--- config.mk ---
export PLATFORM = ihp-sg13g2
export DESIGN_NAME = vtd_rx_flat
export DESIGN_NICKNAME = d
export VERILOG_FILES = /design/src/rtl/vid_pkg.sv /design/src/rtl/vtd_rx_if.sv /design/src/rtl/sync_edge.sv /design/src/rtl/vtd_rx.sv /design/src/flat_wrapper.sv
export SDC_FILE = /design/constraint.sdc
export NUM_CORES = 1
export LEC_CHECK = 0
export BUFFER_PORTS_ARGS = -buffer_cell sg13g2_buf_2
export CORE_UTILIZATION = 55
export CTS_CLUSTER_SIZE = 7
export DETAILED_ROUTE_END_ITERATION = 8
export PLACE_DENSITY = 0.83
export SYNTH_ARGS = -nofsm -noshare
export SYNTH_HDL_FRONTEND = slang
export SYNTH_SLANG_ARGS = --single-unit
--- constraint.sdc ---
create_clock -name clock -period 2.5 [get_ports clock]
set_clock_uncertainty 0.1 [all_clocks]
set_input_delay 0.125 -clock clock [delete_from_list [all_inputs] [get_ports clock]]
set_output_delay 0.125 -clock clock [all_outputs]
set_load 0.05 [all_outputs]
--- src/rtl/vid_pkg.sv ---
// vid_pkg: shared 640x480 video timing constants, the measurement and
// coordinate types, the receiver FSM state type and saturating increments.
package vid_pkg;

  localparam int VID_H_ACTIVE = 640;
  localparam int VID_H_TOTAL  = 800;
  localparam int VID_V_ACTIVE = 480;
  localparam int VID_V_TOTAL  = 525;

  localparam int MEAS_W  = 12;
  localparam int COORD_W = 10;

  typedef logic [MEAS_W-1:0]  meas_t;
  typedef logic [COORD_W-1:0] coord_t;

  typedef enum logic [1:0] {
    SEARCH = 2'd0,
    CHECK  = 2'd1,
    LOCKED = 2'd2
  } state_t;

  // Increment that sticks at all-ones instead of wrapping.
  function automatic meas_t meas_inc(meas_t v);
    return (&v) ? v : v + 1'b1;
  endfunction

  function automatic coord_t coord_inc(coord_t v);
    return (&v) ? v : v + 1'b1;
  endfunction

endpackage

--- src/rtl/vtd_rx_if.sv ---
// vtd_rx_if: incoming sync/data-enable plus all recovered outputs of the
// timing detector. The master side sources video, the slave side receives.
interface vtd_rx_if;
  import vid_pkg::*;

  logic   hSync;
  logic   vSync;
  logic   vActive;
  coord_t hPixel;
  coord_t vLine;
  logic   deOut;
  logic   locked;
  logic   frameStart;
  logic   err;
  meas_t  hTotalMeas;
  meas_t  vTotalMeas;
  meas_t  hActMeas;
  meas_t  vActMeas;

  modport master (
    output hSync, vSync, vActive,
    input  hPixel, vLine, deOut, locked, frameStart, err,
    input  hTotalMeas, vTotalMeas, hActMeas, vActMeas
  );

  modport slave (
    input  hSync, vSync, vActive,
    output hPixel, vLine, deOut, locked, frameStart, err,
    output hTotalMeas, vTotalMeas, hActMeas, vActMeas
  );

endinterface

--- src/rtl/sync_edge.sv ---
// sync_edge: registers one incoming sync/enable bit and flags entry into
// (lead) and exit from (trail) its asserted level POL.
module sync_edge #(
  parameter bit POL = 1'b1
) (
  input  logic clock,
  input  logic rst,
  input  logic din_i,
  output logic level_o,
  output logic lead_o,
  output logic trail_o
);

  logic s_q;
  logic p_q;

  // Input register plus one-cycle history; reset to the idle level so
  // release never produces a false edge.
  always_ff @(posedge clock or negedge rst) begin
    if (!rst) begin
      s_q <= ~POL;
      p_q <= ~POL;
    end else begin
      // NOTE: state registers use <= so every flop samples pre-edge values.
      s_q <= din_i;
      p_q <= s_q;
    end
  end

  assign level_o = (s_q == POL);
  assign lead_o  = (s_q == POL) && (p_q != POL);
  assign trail_o = (s_q != POL) && (p_q == POL);

endmodule

--- src/rtl/vtd_rx.sv ---
// vtd_rx: video timing detector. Measures line/frame geometry from the
// incoming syncs, recovers active-area coordinates and locks once the
// timing matches the parameters for LOCK_FRAMES consecutive frames.
// Optional watchdog: define VTD_TIMEOUT_EN to drop lock when hSync stops.
module vtd_rx
  import vid_pkg::*;
#(
  parameter int H_ACTIVE    = VID_H_ACTIVE,
  parameter int H_TOTAL     = VID_H_TOTAL,
  parameter int V_ACTIVE    = VID_V_ACTIVE,
  parameter int V_TOTAL     = VID_V_TOTAL,
  parameter bit SYNC_POL    = 1'b0,
  parameter int LOCK_FRAMES = 2
) (
  input logic     clock,
  input logic     rst,
  vtd_rx_if.slave bus
);

  logic hs_lvl, hs_lead, hs_trail;
  logic vs_lvl, vs_lead, vs_trail;
  logic act, va_rise, va_fall;
  logic unused_sync;

  sync_edge #(.POL(SYNC_POL)) u_hs (
    .clock, .rst, .din_i(bus.hSync),
    .level_o(hs_lvl), .lead_o(hs_lead), .trail_o(hs_trail)
  );
  sync_edge #(.POL(SYNC_POL)) u_vs (
    .clock, .rst, .din_i(bus.vSync),
    .level_o(vs_lvl), .lead_o(vs_lead), .trail_o(vs_trail)
  );
  sync_edge #(.POL(1'b1)) u_va (
    .clock, .rst, .din_i(bus.vActive),
    .level_o(act), .lead_o(va_rise), .trail_o(va_fall)
  );

  assign unused_sync = hs_lvl ^ hs_trail ^ vs_lvl ^ vs_trail;

  state_t     state_q, state_d;
  logic [3:0] match_q, match_d;
  meas_t      hcnt_q, hcnt_d, hact_cnt_q, hact_cnt_d;
  meas_t      vcnt_q, vcnt_d, vact_cnt_q, vact_cnt_d;
  meas_t      htot_q, htot_d, hact_q, hact_d;
  meas_t      vtot_q, vtot_d, vact_q, vact_d;
  logic       line_act_q, line_act_d;
  coord_t     hpix_q, hpix_d, vline_q, vline_d;
  logic       de_q, fs_q, err_q, err_d;
  logic       timeout, frame_ok, line_bad;

`ifdef VTD_TIMEOUT_EN
  assign timeout = !hs_lead && (hcnt_q == meas_t'(2 * H_TOTAL - 1));
`else
  assign timeout = 1'b0;
`endif

  // Line and frame measurement counters with capture on sync leading edges.
  always_comb begin
    // NOTE: defaults first give every path an assignment, so no latch forms.
    hcnt_d     = hs_lead ? '0 : meas_inc(hcnt_q);
    hact_cnt_d = act ? meas_inc(hact_cnt_q) : hact_cnt_q;
    vcnt_d     = vcnt_q;
    vact_cnt_d = vact_cnt_q;
    line_act_d = line_act_q | act;
    htot_d     = htot_q;
    hact_d     = hact_q;
    vtot_d     = vtot_q;
    vact_d     = vact_q;
    if (hs_lead) begin
      htot_d     = meas_inc(hcnt_q);
      hact_cnt_d = act ? meas_t'(1) : '0;
      if (hact_cnt_q != '0) hact_d = hact_cnt_q;
      vcnt_d     = meas_inc(vcnt_q);
      if (line_act_q) vact_cnt_d = meas_inc(vact_cnt_q);
      line_act_d = act;
    end
    if (timeout) htot_d = '1;
    // A coincident line edge has already been counted into the ending frame.
    if (vs_lead) begin
      vtot_d     = vcnt_d;
      vact_d     = vact_cnt_d;
      vcnt_d     = '0;
      vact_cnt_d = '0;
    end
  end

  // Active-area coordinates, aligned with the registered data enable.
  always_comb begin
    hpix_d  = hpix_q;
    vline_d = vline_q;
    if (va_rise)  hpix_d = '0;
    else if (act) hpix_d = coord_inc(hpix_q);
    if (vs_lead)      vline_d = '0;
    else if (va_fall) vline_d = coord_inc(vline_q);
  end

  assign frame_ok = (htot_d == meas_t'(H_TOTAL))  && (hact_d == meas_t'(H_ACTIVE)) &&
                    (vtot_d == meas_t'(V_TOTAL))  && (vact_d == meas_t'(V_ACTIVE));
  assign line_bad = hs_lead && (htot_d != meas_t'(H_TOTAL));

  // Lock FSM: the frame ending at the SEARCH exit edge is never compared.
  always_comb begin
    state_d = state_q;
    match_d = match_q;
    err_d   = 1'b0;
    unique case (state_q)
      SEARCH: if (vs_lead) begin
        state_d = CHECK;
        match_d = '0;
      end
      CHECK: if (vs_lead) begin
        if (frame_ok) begin
          match_d = match_q + 4'd1;
          if (match_d == 4'(LOCK_FRAMES)) state_d = LOCKED;
        end else begin
          state_d = SEARCH;
          match_d = '0;
        end
      end
      LOCKED: if (line_bad || (vs_lead && !frame_ok)) begin
        state_d = SEARCH;
        match_d = '0;
        err_d   = 1'b1;
      end
      default: state_d = SEARCH;
    endcase
    if (timeout) begin
      state_d = SEARCH;
      match_d = '0;
      err_d   = 1'b1;
    end
  end

  // All state and output registers; reset clears everything asynchronously.
  always_ff @(posedge clock or negedge rst) begin
    if (!rst) begin
      state_q    <= SEARCH;
      match_q    <= '0;
      hcnt_q     <= '0;
      hact_cnt_q <= '0;
      vcnt_q     <= '0;
      vact_cnt_q <= '0;
      line_act_q <= 1'b0;
      htot_q     <= '0;
      hact_q     <= '0;
      vtot_q     <= '0;
      vact_q     <= '0;
      hpix_q     <= '0;
      vline_q    <= '0;
      de_q       <= 1'b0;
      fs_q       <= 1'b0;
      err_q      <= 1'b0;
    end else begin
      state_q    <= state_d;
      match_q    <= match_d;
      hcnt_q     <= hcnt_d;
      hact_cnt_q <= hact_cnt_d;
      vcnt_q     <= vcnt_d;
      vact_cnt_q <= vact_cnt_d;
      line_act_q <= line_act_d;
      htot_q     <= htot_d;
      hact_q     <= hact_d;
      vtot_q     <= vtot_d;
      vact_q     <= vact_d;
      hpix_q     <= hpix_d;
      vline_q    <= vline_d;
      de_q       <= act;
      fs_q       <= vs_lead;
      err_q      <= err_d;
    end
  end

  assign bus.hPixel     = hpix_q;
  assign bus.vLine      = vline_q;
  assign bus.deOut      = de_q;
  assign bus.locked     = (state_q == LOCKED);
  assign bus.frameStart = fs_q;
  assign bus.err        = err_q;
  assign bus.hTotalMeas = htot_q;
  assign bus.vTotalMeas = vtot_q;
  assign bus.hActMeas   = hact_q;
  assign bus.vActMeas   = vact_q;

endmodule

--- src/flat_wrapper.sv ---
// flat-port wrapper written by rule: the top's interface ports become plain ports
module vtd_rx_flat import vid_pkg::*;
#(
  parameter int H_ACTIVE    = VID_H_ACTIVE,
  parameter int H_TOTAL     = VID_H_TOTAL,
  parameter int V_ACTIVE    = VID_V_ACTIVE,
  parameter int V_TOTAL     = VID_V_TOTAL,
  parameter bit SYNC_POL    = 1'b0,
  parameter int LOCK_FRAMES = 2
)
  (clock, rst, bus_hSync, bus_vSync, bus_vActive, bus_hPixel, bus_vLine, bus_deOut, bus_locked, bus_frameStart, bus_err, bus_hTotalMeas, bus_vTotalMeas, bus_hActMeas, bus_vActMeas);
  vtd_rx_if bus_i ();
  input logic clock;
  input logic rst;
  input wire logic [$bits(bus_i.hSync)-1:0] bus_hSync;
  input wire logic [$bits(bus_i.vSync)-1:0] bus_vSync;
  input wire logic [$bits(bus_i.vActive)-1:0] bus_vActive;
  output wire logic [$bits(bus_i.hPixel)-1:0] bus_hPixel;
  output wire logic [$bits(bus_i.vLine)-1:0] bus_vLine;
  output wire logic [$bits(bus_i.deOut)-1:0] bus_deOut;
  output wire logic [$bits(bus_i.locked)-1:0] bus_locked;
  output wire logic [$bits(bus_i.frameStart)-1:0] bus_frameStart;
  output wire logic [$bits(bus_i.err)-1:0] bus_err;
  output wire logic [$bits(bus_i.hTotalMeas)-1:0] bus_hTotalMeas;
  output wire logic [$bits(bus_i.vTotalMeas)-1:0] bus_vTotalMeas;
  output wire logic [$bits(bus_i.hActMeas)-1:0] bus_hActMeas;
  output wire logic [$bits(bus_i.vActMeas)-1:0] bus_vActMeas;
  assign bus_i.hSync = bus_hSync;
  assign bus_i.vSync = bus_vSync;
  assign bus_i.vActive = bus_vActive;
  assign bus_hPixel = bus_i.hPixel;
  assign bus_vLine = bus_i.vLine;
  assign bus_deOut = bus_i.deOut;
  assign bus_locked = bus_i.locked;
  assign bus_frameStart = bus_i.frameStart;
  assign bus_err = bus_i.err;
  assign bus_hTotalMeas = bus_i.hTotalMeas;
  assign bus_vTotalMeas = bus_i.vTotalMeas;
  assign bus_hActMeas = bus_i.hActMeas;
  assign bus_vActMeas = bus_i.vActMeas;
  vtd_rx #(.H_ACTIVE(H_ACTIVE), .H_TOTAL(H_TOTAL), .V_ACTIVE(V_ACTIVE), .V_TOTAL(V_TOTAL), .SYNC_POL(SYNC_POL), .LOCK_FRAMES(LOCK_FRAMES)) u_core (.clock(clock), .rst(rst), .bus(bus_i));
endmodule
==> results.yml, run 1 <==
route:
  vias: 5548
  route.detailed.drc: 0
  drtPass1Iterations: 5
  wl_per_cell_um: 26.5
  post_drt_via_cell_ratio: 6.68
  drt_first_iter_violations: 465
  wirelength_um: 22000
  antenna_violating_nets_post_route: 0
synthesis:
  synth.avg_cell_area_um2: 17.0
  mappedNetlistNets: 690
  top_ff_cell_synth: "sg13g2_dfrbpq_1"
  synthCells: 685
  synth_seq_area_share_pct: 55.0
  seq_cells_post_synth: 131
  synth.yosys.warnings: 1
  syn_area_um2: 11700
  ys_types: 34
finish:
  final_net_count: 834
  most-common-layout-cells: "sg13g2_dfrbpq_1 (131), sg13g2_nor2_1 (78), sg13g2_buf_2 (78)"
  ff_latch_area_um2: 6420
  drive_above_1_share_pct: 16.6
  n_antenna_cell: 0
  layout.cells.most_common: "sg13g2_dfrbpq_1"
  area_growth_syn_to_layout_pct: 20.2
  multiInputGateArea_um2: 4730
  layout.filler_cells: 920
timing:
  rsz0062_at_grt: "no"
  report.final.setup_viol: 0
  worst-slew-pin-transition_ns: 0.366
  max_freq_ghz: 0.438
  slew_violations: 0
  timing.setup.tns_ns: 0
  finalWorstPathRequiredPeriod_ns: 2.28
  least_setup_slack_across_all_paths_after_layout_ns: 0.215
  relSlewSlack_pct: 85.4
  finalHoldViolations: 0
  drv_fanout: 1
  final.period_utilization_pct: 91.4
critical_path:
  crit_slowest_cell: "sg13g2_nor3_1"
  path_max_fanout: 6
  worst_path_dominant_cell_family: "simple AND/OR/NAND/NOR gates"
  max_stage_delay_ns: 0.35
  worst_ep_arrival_time_ns: 2.41
  cp.required_ns: 2.62
  path_class: "reg2reg"
  cp_common_cell: "sg13g2_o21ai_1"
  worst_setup_path_end_kind: "flop"
  crit_path_start_kind: "flop"
  path_cells: "nand3b_1 > nor3_1 > or2_1 > nand4_1 > a221oi_1 > and4_2 > and3_1 > o21ai_1 > o21ai_1"
  timing.critical_path.buf_inv: 0
floorplanning:
  initial_core_util_pct: 56.0
  core-area_um2: 20800
  io_pins: 77
  die-area_um2: 32600
  die_width_um: 181
  number_of_standard_cell_rows_in_the_floorplan: 38
  die_y_um: 181
  tap-cell-count: 0
placement:
  dp_worst_setup_slack_ns: 0.160
  buffer_ports.inserted: 76
  place_congestion: 0.513
  dp.final_hpwl_um: 16400
grt:
  gr-usage-metal2_pct: 25.2
  globalRoutemetal4Util_pct: 0.342
  grtUsageTotal_pct: 9.22
  global_route_congestion_overflow_total: 0
  grt_antenna_before_repair: 0
  grt_busiest_layer: "Metal2"
  groute.layer.metal3.usage_pct: 12.9
  grt_pass1_wl_um: 35800
  grt_start_max_net_pins: 17
  grt_pass1_vias: 5517
run_status:
  failed_checks: "max-fanout violations"
  status: "finished with violations"
clock_tree:
  clk_latency_ns: 0.37
  cts_tree: "built"
  cts_buffers: 49
  path_clk_slew_ns: 0.03
  clock_tree.buffer_depth: 3
  cts_sinks: 131
  root_buffer: "sg13g2_buf_8"
  cts-htree-levels: 5
hold_path:
  min-delay-path-class: "reg2reg"
pwr:
  power_density_of_the_placed_cells_nw_per_um2: 444
  vdd_drop_max_uv: 5600
  p_leak_uw: 0.531
flow_run:
  max_cap_violations: 0
worst register-to-register path, delay by kind of cell, from the launching register on:
kind             cells  stage delay (ns)
flip-flops           1             0.23
AND/OR/NAND/NOR      6             1.32
AO/OA/AOI/OAI        3             0.50
where the power goes:
part	internal, µW	switching (µW)
clock network	1900	759
logic	147	330
registers	3010	82.1
total	5050	1170
final cells by class:
type	instances	share of cell area (%)
clock buffers	49	10.7
flip-flops and latches	131	45.8
multi-input cells	474	33.7
inverters	42	1.63
repair buffers	131	8.05
clock inverters	3	0.116
worst paths after layout:
| check | from | to | slack (ns) | cells after the start |
|---|---|---|---|---|
| worst min register to register | u_core.u_vs.s_q$_DFF_PN1_ | u_core.u_vs.p_q$_DFF_PN1_ | 0.11 | 0 |
| worst max register to register | u_core.u_hs.s_q$_DFF_PN1_ | u_core.match_q[2]$_DFFE_PN0P_ | 0.22 | 9 |
| worst max-delay path | u_core.u_hs.s_q$_DFF_PN1_ | u_core.match_q[2]$_DFFE_PN0P_ | 0.22 | 9 |
| min in group asynchronous | rst | u_core.bus.vActMeas[2]$_DFF_PN0_ | 0.28 | 2 |
| worst min-delay path | u_core.u_vs.s_q$_DFF_PN1_ | u_core.u_vs.p_q$_DFF_PN1_ | 0.11 | 0 |
| max in group asynchronous | rst | u_core.hcnt_q[5]$_DFF_PN0_ | 1.22 | 5 |
per-stage QoR:
stage | std cells | total power [µW] | utilization, % | hold WS [ns] | area, µm²
floorplan | 685 | 3410 | - | 0.0572 | 11700
global placement | 774 | 3570 | 59.6 | 0.0983 | 12400
detailed placement | 774 | 3580 | 59.6 | 0.0991 | 12400
CTS | 830 | 6240 | 67.2 | 0.110 | 14000
global route | 830 | 6400 | 67.4 | 0.114 | 14000
finish | 830 | 6220 | 67.4 | 0.110 | 14000
logic make-up after synthesis:
kind of cell | after synthesis | synth area share (%)
XOR/XNOR | 29 | 3.61
multiplexers | 18 | 2.81
AND/OR/NAND/NOR | 319 | 24.6
flip-flops | 131 | 55.0
buffers and inverters | 80 | 4.67
AO/OA/AOI/OAI | 108 | 9.26
cells in the mapped netlist, types with 16 or more instances:
master	number	area share (%)
sg13g2_a21oi_1	38	3.0
sg13g2_and2_1	25	1.9
sg13g2_buf_1	32	2.0
sg13g2_dfrbpq_1	131	55
sg13g2_inv_1	42	2.0
sg13g2_mux2_1	17	2.6
sg13g2_nand2_1	58	3.6
sg13g2_nand2b_1	20	1.6
sg13g2_nand3_1	30	2.3
sg13g2_nand4_1	20	1.9
sg13g2_nor2_1	78	4.9
sg13g2_nor3_1	21	1.6
sg13g2_nor4_1	16	1.5
sg13g2_o21ai_1	41	3.2
sg13g2_xnor2_1	16	2.0
sequential cells by signal (all words and copies together), names as in the netlist, 10 cells and up:
register               cells
u_core.bus.hActMeas       12
u_core.bus.hPixel         10
u_core.bus.hTotalMeas     12
u_core.bus.vActMeas       12
u_core.bus.vLine          10
u_core.bus.vTotalMeas     12
u_core.hact_cnt_q         12
u_core.hcnt_q             12
u_core.vact_cnt_q         12
u_core.vcnt_q             12
layer usage:
| metal | vias up | routed length (µm) |
|---|---|---|
| Metal1 | 2746 | - |
| Metal2 | 2573 | 12000 |
| Metal3 | 225 | 8940 |
| Metal4 | 4 | 1080 |
| Metal5 | - | 24 |
repair_timing:
action	in CTS	in global routing
setup buffers	0	0
hold buffers	4	0
endpoints found under the hold margin	7	0
setup endpoints to repair	0	4
resized for setup	0	3
Note: power is estimated with default switching activity, not from simulation.
==> inputs of run 2 (changes only) <==
ABC_AREA = 1   (was default)
CELL_PAD_IN_SITES_DETAIL_PLACEMENT = 1   (was default)
CELL_PAD_IN_SITES_GLOBAL_PLACEMENT = 1   (was default)
CORE_UTILIZATION = 47   (was 55)
CTS_BUF_LIST = sg13g2_buf_4 sg13g2_buf_8   (was default)
PLACE_DENSITY = 0.88   (was 0.83)
==> results.yml, run 2 <==
finish:
  postLayoutCellArea_um2: 13400
  n_antenna_cell: 0
  final_net_count: 886
  layout.cells.most_common: "sg13g2_dfrbpq_1"
  drive_above_1_share_pct: 18.4
  area_growth_syn_to_layout_pct: 20.0
  ff_latch_area_um2: 6420
  layout.filler_cells: 1571
  most-common-layout-cells: "sg13g2_dfrbpq_1 (131), sg13g2_nand2_1 (112), sg13g2_nor2_1 (89)"
  multiInputGateArea_um2: 4150
  fin_util_pct: 57.7
route:
  wl_per_cell_um: 27.7
  antenna_violating_nets_post_route: 0
  drtPass1Iterations: 4
  post_drt_via_cell_ratio: 6.12
  route.detailed.drc: 0
  drt_first_iter_violations: 381
  vias: 5394
  wirelength_um: 24400
synthesis:
  netlist.area_leader.share_pct: 57.3
  mappedNetlistNets: 713
  seq_cells_post_synth: 131
  synthTopCellsByCount: "sg13g2_dfrbpq_1 (131), sg13g2_nand2_1 (114), sg13g2_nor2_1 (90)"
  synth_seq_area_share_pct: 57.3
  count_leader_synth: "sg13g2_dfrbpq_1"
  synth_top_area_cell: "sg13g2_dfrbpq_1"
  top_ff_cell_synth: "sg13g2_dfrbpq_1"
  synth.avg_cell_area_um2: 15.8
  biggest_area_contributors_in_the_synthesized_netlist: "sg13g2_dfrbpq_1 (57%), sg13g2_nand2_1 (7.4%), sg13g2_nor2_1 (5.8%)"
  syn_area_um2: 11200
  ys_types: 30
  synth.yosys.warnings: 1
  synthCells: 708
grt:
  grt_pass1_vias: 5624
  grt_pass1_wl_um: 37900
  groute.layer.metal3.usage_pct: 12.9
  gr-usage-metal2_pct: 24.7
  grt_busiest_layer: "Metal2"
  global_route_congestion_overflow_total: 0
  grtUsageTotal_pct: 9.04
  grt_start_max_net_pins: 17
  globalRoutemetal4Util_pct: 0
  grt_antenna_before_repair: 0
critical_path:
  r2r-start: "u_core.vact_cnt_q[0]$_DFF_PN0_"
  rr_worst_depth: 18
  r2r-end: "u_core.match_q[0]$_DFFE_PN0P_"
  register_to_register_setup_slack_ns: 0.15
  path_class: "reg2reg"
  path_max_fanout: 6
  cp.required_ns: 2.58
  crit_path_start_kind: "flop"
  worst_ep_arrival_time_ns: 2.44
  worst_setup_path_end_kind: "flop"
floorplanning:
  number_of_standard_cell_rows_in_the_floorplan: 40
  die_width_um: 189
  tap-cell-count: 0
  io_pins: 77
  core-area_um2: 23300
  initial_core_util_pct: 48.1
  die-area_um2: 35900
  die_y_um: 189
clock_tree:
  cts_sinks: 131
  cts_buffers: 49
  clock_tree.buffer_depth: 3
  path_clk_slew_ns: 0.03
  cts-htree-levels: 5
  cts_tree: "built"
  root_buffer: "sg13g2_buf_8"
  clk_latency_ns: 0.30
hold_path:
  holdPathStages: 0
  holdPathEnd: "u_core.u_vs.p_q$_DFF_PN1_"
  min-delay-path-class: "reg2reg"
  timing.hold.worst.start: "u_core.u_vs.s_q$_DFF_PN1_"
timing:
  max_freq_ghz: 0.425
  finalWorstPathRequiredPeriod_ns: 2.35
  least_setup_slack_across_all_paths_after_layout_ns: 0.148
  holdWs_ns: 0.105
  relSlewSlack_pct: 87.5
  worst-slew-pin-transition_ns: 0.313
  finalHoldViolations: 0
  slew_violations: 0
  report.final.setup_viol: 0
  drv_fanout: 1
  final.period_utilization_pct: 94.1
run_status:
  status: "finished with violations"
  failed_checks: "max-fanout violations"
pwr:
  vdd_drop_max_uv: 4290
  p_total_uw: 5730
  p_leak_uw: 0.600
  power_density_of_the_placed_cells_nw_per_um2: 427
flow_run:
  max_cap_violations: 0
placement:
  place_congestion: 0.506
  placed_cell_area_um2: 12100
  dp_worst_setup_slack_ns: 0.0990
  dp.final_hpwl_um: 17500
  buffer_ports.inserted: 76
[run 2: cell count changes in the layout (fill, tap and decap cells not counted), moves of 14 or more]
| cell | before | now |
|---|---|---|
| sg13g2_a21oi_1 | 38 | 54 |
| sg13g2_o21ai_1 | 41 | 27 |
| sg13g2_nand2_1 | 58 | 112 |
| sg13g2_nand2_2 | 1 | 16 |
| sg13g2_mux2_1 | 17 | 0 |
| sg13g2_inv_1 | 45 | 87 |
| sg13g2_buf_8 | 33 | 49 |
| sg13g2_and2_1 | 25 | 2 |
| sg13g2_buf_16 | 16 | 0 |
[run 2: stage by stage]
stage / std cells / setup TNS (ns)
3_5_place_dp: 815 / 0
2_1_floorplan: 708 / 0
4_1_cts: 870 / 0
5_1_grt: 882 / -0.214
6_report: 882 / 0
3_3_place_gp: 815 / 0
[run 2: layout make-up]
cell class	instances	share of cell area, %
clock buffers	49	8.60
flip-flops and latches	131	47.7
inverters	85	3.46
repair buffers	146	9.21
clock inverters	3	0.121
multi-input cells	468	30.9
[run 2: report_power, final]
group	internal (µW)	total, µW	switching (µW)
Clock	1430	2130	696
Combinational	153	529	376
Sequential	3010	3070	60.6
Total	4600	5730	1130
[run 2: timing repair]
item                                   CTS  global route
endpoints found under the hold margin    3             0
setup buffers                            0            12
hold buffers                             3             0
gates resized for setup                  0            11
setup endpoints to repair                0             7
[run 2: per-layer routing]
layer	vias to the layer above	wire [µm]
Metal2	2577	14100
Metal3	88	9780
Metal5	-	0
Metal4	0	536
Metal1	2729	-
[run 2: cell families (layout without fill, tap and decap cells)]
group / Yosys count / count (layout) / synth area share, %
simple gates: 361 / 361 / 27.0
flops: 131 / 131 / 57.3
buf+inv: 109 / 283 / 5.98
compound gates: 89 / 89 / 7.45
xor+xnor: 18 / 18 / 2.33
[run 2: critical path, cell delays in order, from the launching register on]
cell,delay [ns]
sg13g2_dfrbpq_1,0.20
sg13g2_nand2_1,0.08
sg13g2_nor2_1,0.14
sg13g2_nand3b_1,0.20
sg13g2_nor2_2,0.18
sg13g2_nand3_1,0.17
sg13g2_nand2_1,0.09
sg13g2_nand2_1,0.06
sg13g2_o21ai_1,0.17
sg13g2_nand3_1,0.12
sg13g2_nor2_1,0.08
sg13g2_nand3_1,0.10
sg13g2_nor2b_1,0.09
sg13g2_nand2_2,0.11
sg13g2_nor2_2,0.10
sg13g2_nand2_2,0.07
sg13g2_nor2_1,0.07
sg13g2_nand2_1,0.08
sg13g2_nand2_2,0.04
[run 2: worst max path at each step]
stage                                               from                             to  cells past startpoint
after detailed placement       u_core.u_hs.p_q$_DFF_PN1_  u_core.match_q[0]$_DFFE_PN0P_                     19
after global routing          u_core.vcnt_q[1]$_DFF_PN0_  u_core.match_q[1]$_DFFE_PN0P_                     18
after floorplan               u_core.hcnt_q[0]$_DFF_PN0_  u_core.match_q[1]$_DFFE_PN0P_                     17
after CTS                      u_core.u_hs.p_q$_DFF_PN1_  u_core.match_q[0]$_DFFE_PN0P_                     19
final                     u_core.vact_cnt_q[0]$_DFF_PN0_  u_core.match_q[0]$_DFFE_PN0P_                     18
after global placement         u_core.u_hs.p_q$_DFF_PN1_  u_core.match_q[1]$_DFFE_PN0P_                     16
